==> config.mk <==
export PLATFORM = asap7
export DESIGN_NAME = serial_adder_ctrl
export DESIGN_NICKNAME = d
export VERILOG_FILES = /design/src/rtl/serial_adder_pkg.sv /design/src/rtl/serial_adder_ctrl_fa_cell.sv /design/src/rtl/serial_adder_ctrl.sv
export SDC_FILE = /design/constraint.sdc
export NUM_CORES = 1
export LEC_CHECK = 0
export ABC_AREA = 1
export BUFFER_PORTS_ARGS = -buffer_cell BUFx2_ASAP7_75t_R
export CORE_UTILIZATION = 50
export CORNER = TC
export CTS_CLUSTER_DIAMETER = 15
export CTS_CLUSTER_SIZE = 24
export DETAILED_ROUTE_END_ITERATION = 12
export PLACE_DENSITY = 0.82
export RECOVER_POWER = 50
export SLEW_MARGIN = 25
export SYNTH_ARGS = -nofsm -noshare
export SYNTH_HDL_FRONTEND = slang
export SYNTH_SLANG_ARGS = --single-unit
==> constraint.sdc <==
# times in ps, capacitances in fF
create_clock -name clk -period 480 [get_ports clk]
set_clock_uncertainty 20 [all_clocks]
set_input_delay 24 -clock clk [delete_from_list [all_inputs] [get_ports clk]]
set_output_delay 24 -clock clk [all_outputs]
set_load 2 [all_outputs]
==> src/rtl/serial_adder_pkg.sv <==
// Shared types and constants for the bit-serial add/subtract sequencer.
// Optional accumulate mode: SERIAL_ADDER_ACC_EN.
package serial_adder_pkg;

  typedef enum logic [1:0] {
    ST_IDLE  = 2'b00,
    ST_SHIFT = 2'b01,
    ST_DONE  = 2'b10
  } state_t;

  localparam int WIDTH_DEF = 4;

  // Counter must hold WIDTH-1 with headroom for any legal WIDTH.
  function automatic int cnt_width(input int w);
    return $clog2(w) + 1;
  endfunction

endpackage

==> src/rtl/serial_adder_ctrl_fa_cell.sv <==
// Single 1-bit full-adder cell shared by every bit position.
// Purely combinational; the carry is stored by the controller.
module serial_fa_cell (
  input  logic a,
  input  logic b,
  input  logic cin,
  output logic sum,
  output logic cout
);

  assign sum  = a ^ b ^ cin;
  assign cout = (a & b) | (cin & (a ^ b));

endmodule

==> src/rtl/serial_adder_ctrl.sv <==
// Bit-serial add/subtract sequencer: one bit pair per clock, LSB first.
// Define SERIAL_ADDER_ACC_EN to add the acc port (held result as operand a).
module serial_adder_ctrl
  import serial_adder_pkg::*;
#(
  parameter int WIDTH = WIDTH_DEF
) (
  input  logic             clk,
  input  logic             reset,
  input  logic             start,
  input  logic             sub,
`ifdef SERIAL_ADDER_ACC_EN
  input  logic             acc,
`endif
  input  logic [WIDTH-1:0] a,
  input  logic [WIDTH-1:0] b,
  output logic             busy,
  output logic             done,
  output logic [WIDTH-1:0] result,
  output logic             cout,
  output logic             overflow
);

  localparam int CW = cnt_width(WIDTH);
  localparam logic [CW-1:0] LAST = CW'(WIDTH - 1);

  state_t state;
  state_t state_nxt;
  logic accept;
  logic last;

  logic [WIDTH-1:0] shift_a;
  logic [WIDTH-1:0] shift_b;
  logic [WIDTH-1:0] op_a;
  logic [CW-1:0] cnt;
  logic carry;
  logic cout_q;
  logic ovf_q;
  logic cell_sum;
  logic cell_cout;

`ifdef SERIAL_ADDER_ACC_EN
  assign op_a = acc ? result : a;
`else
  assign op_a = a;
`endif

  assign last = (cnt == LAST);

  serial_fa_cell u_cell (
    .a    (shift_a[0]),
    .b    (shift_b[0]),
    .cin  (carry),
    .sum  (cell_sum),
    .cout (cell_cout)
  );

  // State register.
  always_ff @(posedge clk or posedge reset) begin
    if (reset) state <= ST_IDLE;
    else       state <= state_nxt;
  end

  // Next-state, accept decision and status outputs.
  always_comb begin
    state_nxt = state;
    accept    = 1'b0;
    busy      = 1'b0;
    done      = 1'b0;
    case (state)
      ST_IDLE: begin
        if (start) begin
          accept    = 1'b1;
          state_nxt = ST_SHIFT;
        end
      end
      ST_SHIFT: begin
        busy = 1'b1;
        if (last) state_nxt = ST_DONE;
      end
      ST_DONE: begin
        done = 1'b1;
        if (start) begin
          accept    = 1'b1;
          state_nxt = ST_SHIFT;
        end else begin
          state_nxt = ST_IDLE;
        end
      end
      default: state_nxt = ST_IDLE;
    endcase
  end

  // Operand load on accept, one bit through the cell per SHIFT cycle.
  always_ff @(posedge clk or posedge reset) begin
    if (reset) begin
      shift_a <= '0;
      shift_b <= '0;
      result  <= '0;
      cnt     <= '0;
      carry   <= 1'b0;
      cout_q  <= 1'b0;
      ovf_q   <= 1'b0;
    end else if (accept) begin
      shift_a <= op_a;
      shift_b <= sub ? ~b : b;
      carry   <= sub;
      cnt     <= '0;
    end else if (state == ST_SHIFT) begin
      result  <= {cell_sum, result[WIDTH-1:1]};
      shift_a <= shift_a >> 1;
      shift_b <= shift_b >> 1;
      carry   <= cell_cout;
      cnt     <= cnt + 1'b1;
      if (last) begin
        // carry is the carry into the MSB here.
        cout_q <= cell_cout;
        ovf_q  <= carry ^ cell_cout;
      end
    end
  end

  assign cout     = cout_q;
  assign overflow = ovf_q;

endmodule

==> out/qor.txt, run 1 <==
Fraction of registers with async set/reset = 100%
Unrepaired setup endpoints after global routing = false
Fin Setup TNS = 0 ps
Sw Pwr = 0.134 mW
Max Fclk = 3.29 GHz
R2R setup slack = 176 ps
GPL Wtd Cong = 0.461
Crit path cell chain = NAND2x2 -> INVx4 -> NOR2x2 -> NAND2x1 -> OAI21x1 -> BUFx2
Hold buffers post-CTS = 20
Hold Startpoint = start
CP peak stage delay = 98 ps
Total Nets Final = 188
Diodes inserted = 0
Fin util = 65.7%
Worst reg-to-reg path cell count = 6
Vias = 1109
Fill cell count = 182
WHS = 0.865 ps
Mean Syn Cell Area = 0.146 um^2
Largest net degree at the start of global routing = 21
Final setup vio count = 0
Post-CTS setup buffer count = 0
Die W = 7.85 um
Max Slew Vio Count = 0
Post-route antenna net violation count = 0
FF-to-FF End = shift_b[3]
Synth top area cells = DFFASRHQNx1, AOI21x1, OAI21x1
Clock transition at the registers of the reported paths = 36 ps
Drt drc = 0
Number of synthesized register bits = 20
Row count = 21
Drt initial violations = 14
Reg-to-reg startpoint = state[0]
CP endpoint kind = register
Placed insts = 192
VDD IR-drop max = 7400 uV
Post-synth top area share = 44.3%
Worst-Skew Late Latency = 47 ps
Clock power frac = 8.0%
Switching Fraction = 46.7%
Hold Path Depth = 4
Final instance area = 21.5 um^2
Register area share after synthesis = 44.3%
Hold violation count in the final report = 0
Clk root buf = BUFx2
Worst EP required = 495 ps
Setup ws final = 176 ps
Num CTS Buffers = 3
Worst Hold Class = input port to register
Slowest cell on the critical path = DFFASRHQNx1
Die Ht = 7.85 um
Post-Synthesis Cell Area = 17.1 um^2
CP max FO = 12
Netlist cell types = 22
DR WL/cell = 1.21 um
Crit path max-delay family = simple AND/OR/NAND/NOR gates
Worst setup SP type = register
Total I/O pin count = 20
WP buf/inv = 2
Most frequent cells after synthesis = INVx1, DFFASRHQNx1, NOR2x1
Dpl ws = 192 ps
Comb pwr share = 57.9%
Reg power frac = 34.2%
Worst-margin pin slew = 167 ps
Crit path DAT = 319 ps
Crit path from = state[0]
Main synth FF type = DFFASRHQNx1
Area growth, synth to finish = 25.7%
Internal power = 0.153 mW
Pwr per Cell Area = 13300 nW/um^2
1st-pass router iterations = 2
Final worst path period need = 304 ps
CTS tree = built
Port Buffer Count = 19
Initial Util = 52.2%
Total routed wirelength = 262 um
Max_cap viols = 0
Period utilisation layout = 63.2%
GRT Total Usage = 6.06%
Detailed Place HPWL = 205 um
H-Tree Depth = 1
Global-route wire length before repair = 466 um
Leak Pwr = 12.8 nW
GRT overflow = 0
Total power = 0.287 mW
Hold EP = shift_b[1]
Synth area leader = DFFASRHQNx1
Count leader, synth = INVx1
Synth warn = 1
Critical path type = register to register
Rel. slew slack = 47.7%
Share of cells above drive strength 1 = 33.9%
Number of global-route vias before repair = 1125
Non-Filler Instances = 216
PostCTS Resize Cnt = 0
Clock sink count = 20
Area after DPL = 19.8 um^2
Drt via density = 5.13
Instance count on the critical path = 6
Syn Inst Count = 117
Die area = 61.6 um^2
Status = finished clean
Clock Path Buffers = 2
Core area = 32.8 um^2
-- tightest hold or removal path, stage by stage --
cell and delay (ps):
BUFx2 20, NAND2x2 18, NOR2x1 16, OAI21x1 9
-- kinds of logic after synthesis --
group           after synthesis  share of synthesized area [%]
simple gates                 32                           19.6
compound gates               30                           19.3
buf+inv                      28                           10.7
flops                        20                           44.3
xor+xnor                      5                           4.68
fa+ha+maj                     1                           1.19
other cells                   1                          0.256
-- area by class of cell --
cell class                 count  area (um^2)  area share [%]
clock buffer                   3        0.219            1.02
clock inverter                 1       0.0729           0.339
inverter                      23         1.05            4.88
multi-input combinational     68         7.65            35.6
sequential                    20         7.58            35.2
tap                           42         1.22            5.69
tie                           20        0.875            4.07
timing repair buffer          39         2.84            13.2
-- layout by cell type, fill, tap and decap left out, types with 3 or more instances in the layout --
cell	n
XOR2x2	3
NOR2x1	11
AOI21x1	10
INVx1	22
TIEHIx1	20
OAI21x1	10
NAND2x1	10
NAND2x2	4
BUFx2	42
DFFASRHQNx1	20
NOR2x2	3
AO21x1	7
-- how the worst max path moves through the flow --
| stage | slack [ps] | endpoint |
|---|---|---|
| 6_report | 176 | shift_b[3] |
| 5_1_grt | 169 | shift_b[3] |
| 4_1_cts | 178 | shift_b[3] |
| 3_5_place_dp | 192 | shift_b[2] |
| 3_3_place_gp | 198 | shift_b[3] |
| 2_1_floorplan | 256 | shift_b[3] |
-- metal layers --
layer / global-route usage [%] / wire, um / up-vias
M1: - / - / 447
M2: 11.6 / 89 / 601
M3: 13.6 / 142 / 47
M4: 1.60 / 16 / 14
M5: 2.81 / 13 / 0
M6: 0 / 0 / 0
M7: 0 / 0 / -
-- registers in the layout, summed over array words and instances, names as in the netlist --
| signal | count |
|---|---|
| state | 2 |
| carry | 1 |
| cnt | 3 |
| overflow | 1 |
| result | 4 |
| shift_b | 4 |
| shift_a | 4 |
| cout | 1 |
-- power by group through the flow --
stage	Clock (mW)	Combinational, mW	Sequential (mW)
floorplan	0	0.161	0.0948
CTS	0.0231	0.168	0.0983
global placement	0	0.159	0.0992
global route	0.0247	0.175	0.0994
detailed placement	0	0.160	0.100
finish	0.0229	0.166	0.0981
Note: power is estimated with default switching activity, not from simulation.
==> run 2, diff against run 1 <==
PLACE_DENSITY = 0.85   (was 0.82)
clock period = 275 ps   (was 480 ps; I/O delays follow)
==> run 2 against run 1 <==
Compared with the run above: global-route usage up 0.94 points; largest power group unchanged; critical endpoint is now busy; via count rose by 8.4%; largest cell class unchanged; the run now ends with hold timing unresolved; cell count rose by 5.6%; first-iteration DRC count increased to 2.6 times the previous value.
==> out/qor.txt, run 2 (synthesis results as in run 1) <==
Status = finished, violations left
Failing checks = hold timing
DR WL/cell = 1.31 um (+8.1%)
Max_cap viols = 0 (unchanged)
Area growth, synth to finish = 31.9%
Num CTS Buffers = 3 (unchanged)
Critical path type = register to output pin
Hold violation count in the final report = 5 (+5)
Largest net degree at the start of global routing = 21 (unchanged)
Number of global-route vias before repair = 1239 (+10%)
Reg-to-reg startpoint = state[0]
Max Slew Vio Count = 0 (unchanged)
Worst-margin pin slew = 170 ps (+2.83 ps)
Rel. slew slack = 46.8% (-0.88 points)
Final instance area = 22.6 um^2 (+4.9%)
Die Ht = 7.85 um (unchanged)
Commonest non-fill, non-tap cell in the layout = BUFx2
Pwr per Cell Area = 24000 nW/um^2 (+80%)
Worst reg-to-reg path cell count = 6 (unchanged)
Drt via density = 5.27 (+2.7%)
FF-to-FF End = carry
Final worst path period need = 270 ps
Crit path from = state[0]
CP endpoint kind = output pin
Worst EP required = 241 ps (-254 ps)
WHS = -1.39 ps (-2.25 ps)
Total I/O pin count = 20 (unchanged)
Core area = 32.8 um^2 (unchanged)
Crit path DAT = 236 ps (-83 ps)
Unrepaired setup endpoints after global routing = false
Fin Setup TNS = 0 ps (unchanged)
Die W = 7.85 um (unchanged)
CP max FO = 10 (-2)
Max Fclk = 3.71 GHz
Crit path cell chain = NOR2x2 -> BUFx3 -> BUFx2
Period utilisation layout = 98.1%
Drt drc = 0 (unchanged)
Final setup vio count = 0 (unchanged)
Diodes inserted = 0 (unchanged)
VDD IR-drop max = 12800 uV (+74%)
WL M3 = 166 um (+17%)
Global-route wire length before repair = 525 um (+13%)
Clock transition at the registers of the reported paths = 36 ps (about the same)
Clock sink count = 20 (unchanged)
Worst setup endpoint = busy
Clock Path Buffers = 2 (unchanged)
H-Tree Depth = 1 (unchanged)
Slowest cell on the critical path = DFFASRHQNx1
1st-pass router iterations = 2 (unchanged)
GPL Wtd Cong = 0.467 (+1.2%)
Worst-Skew Late Latency = 47 ps (about the same)
Total routed wirelength = 299 um (+14%)
CTS tree = built
M2 Wirelength = 99 um (+11%)
Top flop regs = result (4), shift_a (4), shift_b (4)
Commonest non-fill, non-tap cells in the layout = BUFx2, INVx1, DFFASRHQNx1, TIEHIx1, NOR2x1
Total Nets Final = 200 (+6.4%)
GRT Total Usage = 6.99% (+0.94 points)
Port Buffer Count = 19 (unchanged)
Drt initial violations = 36 (+22)
Die area = 61.6 um^2 (unchanged)
Worst setup SP type = register
Clk root buf = BUFx2
Worst Hold Class = input port to asynchronous set/reset pin
Row count = 21 (unchanged)
Initial Util = 52.2% (unchanged)
PostCTS Resize Cnt = 0 (unchanged)
WL M4 = 19 um (+19%)
Post-route antenna net violation count = 0 (unchanged)
Vias = 1202 (+8.4%)
R2R setup slack = 6 ps (-171 ps)
Leak Pwr = 14.2 nW (+11%)
GRT overflow = 0 (unchanged)
Share of cells above drive strength 1 = 38.2% (+4.3 points)
Detailed Place HPWL = 207 um (+1.1%)
Area after DPL = 20.0 um^2 (+1.3%)
CP peak stage delay = 93 ps (-5 ps)
[run 2: stage by stage]
| stage | utilization [%] | power [mW] | setup WS (ps) | cells |
|---|---|---|---|---|
| floorplan | - | 0.446 | 51.1 | 136 |
| global placement | 61.1 | 0.456 | 26.1 | 195 |
| detailed placement | 61.1 | 0.462 | 19.9 | 195 |
| CTS | 68.1 | 0.533 | 1.29 | 225 |
| global route | 68.9 | 0.563 | 0.311 | 228 |
| finish | 68.9 | 0.541 | 5.30 | 228 |
[run 2: timing repair]
action | CTS | global route
setup buffers | 0 | 3
hold buffers | 26 | 0
setup endpoints to repair | 0 | 3
endpoints found under the hold margin | 29 | 0
[run 2: routing by layer]
metal  track usage (%)  share of wire [%]
M2                12.9                 33
M3                15.8                 56
M4                2.29                6.4
M5                3.17                4.7
M6                   0                  0
M7                   0                  0
[run 2: layout make-up]
cell class	count	area [um^2]
repair buffers	51	3.81
flip-flops and latches	20	7.58
fillers	179	10.2
multi-input cells	68	7.65
tie cells	20	0.875
inverters	23	1.05
well taps	42	1.22
clock buffers	4	0.394
[run 2: power breakdown]
group          leakage [nW]  switching, mW  total (mW)  internal, mW
Sequential             3.36         0.0285       0.169         0.140
Combinational          10.4          0.187       0.322         0.135
Clock                 0.443         0.0272      0.0506        0.0235
[run 2: worst min path at each step]
stage          start          to  slack (ps)  depth (start not counted)
6_report       reset  shift_b[1]          -1                          3
5_1_grt         b[0]  shift_b[0]         0.4                          5
4_1_cts        start  shift_a[3]       0.003                          4
3_5_place_dp    a[2]  shift_a[2]          17                          3
3_3_place_gp    a[2]  shift_a[2]          16                          3
2_1_floorplan   a[2]  shift_a[2]          -3                          2
[run 2: worst max-delay path, delay by kind of cell, from the launching register on]
family,cells,cell delay [ps]
AND/OR/NAND/NOR,1,29
flip-flops,1,93
buffers and inverters,2,65
==> run 3, diff against run 2 <==
CORE_MARGIN = 2   (was default)
PLACE_DENSITY = 0.82   (was 0.85)
clock period = 270 ps   (was 275 ps; I/O delays follow)
==> run 3 against run 2 <==
Compared with the run above: the run now ends clean; sequential cell count unchanged; total power down 0.50%; cell area up 0.52%; clock power down 19%; combinational power up 2%; critical endpoint unchanged; largest cell class unchanged.
==> out/qor.txt, run 3 (synthesis results as in run 1) <==
Reg power frac = 31.7% (+0.5 points)
Commonest non-fill, non-tap cell in the layout = BUFx2
Pwr per Cell Area = 23700 nW/um^2 (-1.0%)
Drt via density = 5.17 (-1.9%)
Final worst path period need = 254 ps
CP endpoint kind = output pin
Total I/O pin count = 20 (unchanged)
Clock Path Buffers = 2 (unchanged)
Drt drc = 0 (unchanged)
Number of global-route vias before repair = 1192 (-3.8%)
1st-pass router iterations = 2 (unchanged)
Diodes inserted = 0 (unchanged)
Worst-Skew Late Latency = 48 ps (about the same)
Max Fclk = 3.94 GHz
Period utilisation layout = 94.0%
GPL Wtd Cong = 0.478 (+2.5%)
CTS tree = built
Non-Filler Instances = 231 (+1.3%)
Area growth, synth to finish = 32.6%
Commonest non-fill, non-tap cells in the layout = BUFx2, INVx1, DFFASRHQNx1, TIEHIx1, NOR2x1
Share of cells above drive strength 1 = 39.2% (+0.98 points)
Largest net degree at the start of global routing = 21 (unchanged)
Drt initial violations = 28 (-22%)
Global-route wire length before repair = 518 um (-1.3%)
Clock transition at the registers of the reported paths = 34 ps (-2 ps)
Worst EP required = 237 ps (-5 ps)
Core area = 32.8 um^2 (unchanged)
Detailed Place HPWL = 226 um (+8.9%)
VDD IR-drop max = 14300 uV (+11%)
Critical path type = register to output pin
Final setup vio count = 0 (unchanged)
Max Slew Vio Count = 0 (unchanged)
Worst-margin pin slew = 170 ps (-0.438 ps)
Max_cap viols = 0 (unchanged)
Total power = 0.538 mW (-0.50%)
Row count = 21 (unchanged)
Switching Fraction = 45.6% (+0.78 points)
Clk root buf = BUFx2
Vias = 1195 (-0.58%)
Clock sink count = 20 (unchanged)
Total Nets Final = 203 (+1.5%)
Port Buffer Count = 19 (unchanged)
Rel. slew slack = 47.0% (+0.14 points)
GRT overflow = 0 (unchanged)
Die W = 9.85 um (+25%)
Internal power = 0.293 mW (-1.9%)
Placed insts = 196 (+0.51%)
Leak Pwr = 14.3 nW (+0.81%)
Clock power frac = 7.6% (-1.8 points)
Comb pwr share = 60.7% (+1.3 points)
Worst Hold Class = input port to register
Die Ht = 9.85 um (+25%)
Fin Setup TNS = 0 ps (unchanged)
Unrepaired setup endpoints after global routing = false
Post-route antenna net violation count = 0 (unchanged)
Hold violation count in the final report = 0 (-5)
DR WL/cell = 1.29 um (-1.3%)
Crit path DAT = 220 ps (-16 ps)
GRT Total Usage = 3.99% (-3.0 points)
Top flop regs = result (4), shift_a (4), shift_b (4)
Status = finished clean
Worst setup SP type = register
Sw Pwr = 0.246 mW (+1.2%)
CP max FO = 10 (unchanged)
Num CTS Buffers = 3 (unchanged)
Total routed wirelength = 299 um (unchanged)
Initial Util = 52.2% (unchanged)
Die area = 97.0 um^2 (+57%)
H-Tree Depth = 1 (unchanged)
## run 3: changes by cell type in the layout (fill, tap and decap cells not counted)
| cell | delta |
|---|---|
| BUFx2 | +3 |
| BUFx8 | -1 |
| INVx3 | +1 |
## run 3: power groups by stage
stage	combinational, mW	sequential [mW]	clock [mW]
finish	0.327	0.171	0.0412
global route	0.344	0.173	0.0450
CTS	0.323	0.172	0.0420
detailed placement	0.300	0.175	0
global placement	0.296	0.174	0
floorplan	0.286	0.169	0
## run 3: critical path: stages, from the launching register on
cell and delay [ps]:
DFFASRHQNx1 86, NOR2x2 25, BUFx3 34, BUFx2 28
## run 3: repair_timing
item | 4_1_cts | 5_1_grt
hold buffers | 28 | 1
setup endpoints to repair | 0 | 1
setup buffers | 0 | 2
resized for setup | 0 | 0
hold endpoints to repair | 29 | 1
## run 3: final timing paths
check / end / startpoint / slack (ps) / depth (start not counted)
hold reg to reg: overflow / overflow / 45 / 3
hold / removal: shift_b[2] / b[2] / 2 / 5
setup / recovery: busy / state[0] / 16 / 3
min in group asynchronous: shift_b[0] / reset / 13 / 4
setup reg to reg: carry / carry / 17 / 7
max in group asynchronous: shift_b[2] / reset / 181 / 4
## run 3: stage by stage
step                      area (um^2)  hold slack (ps)  worst slack, ps  util [%]
after floorplan                  17.9            -3.30             46.1         -
after global placement           20.1             15.4             38.1      61.4
after detailed placement         20.1             15.7             34.2      61.4
after CTS                        22.5            0.847             2.76      68.5
after global routing             22.7            0.512             4.86      69.3
final                            22.7             1.89             16.1      69.3
## run 3: final cells by class
cell class,instances,area (um^2)
tap,42,1.22
inverter,23,1.05
clock buffer,3,0.219
tie,20,0.875
clock inverter,1,0.0729
sequential,20,7.58
timing repair buffer,54,4.02
fill,164,10.1
multi-input combinational,68,7.65
## run 3: routing by layer
metal / routed length [um] / vias up / global-route usage (%)
M1: - / 477 / -
M2: 103 / 647 / 7.89
M3: 156 / 61 / 8.49
M4: 25 / 10 / 1.36
M5: 13 / 0 / 1.59
M6: 0 / 0 / 0
M7: 0 / - / 0
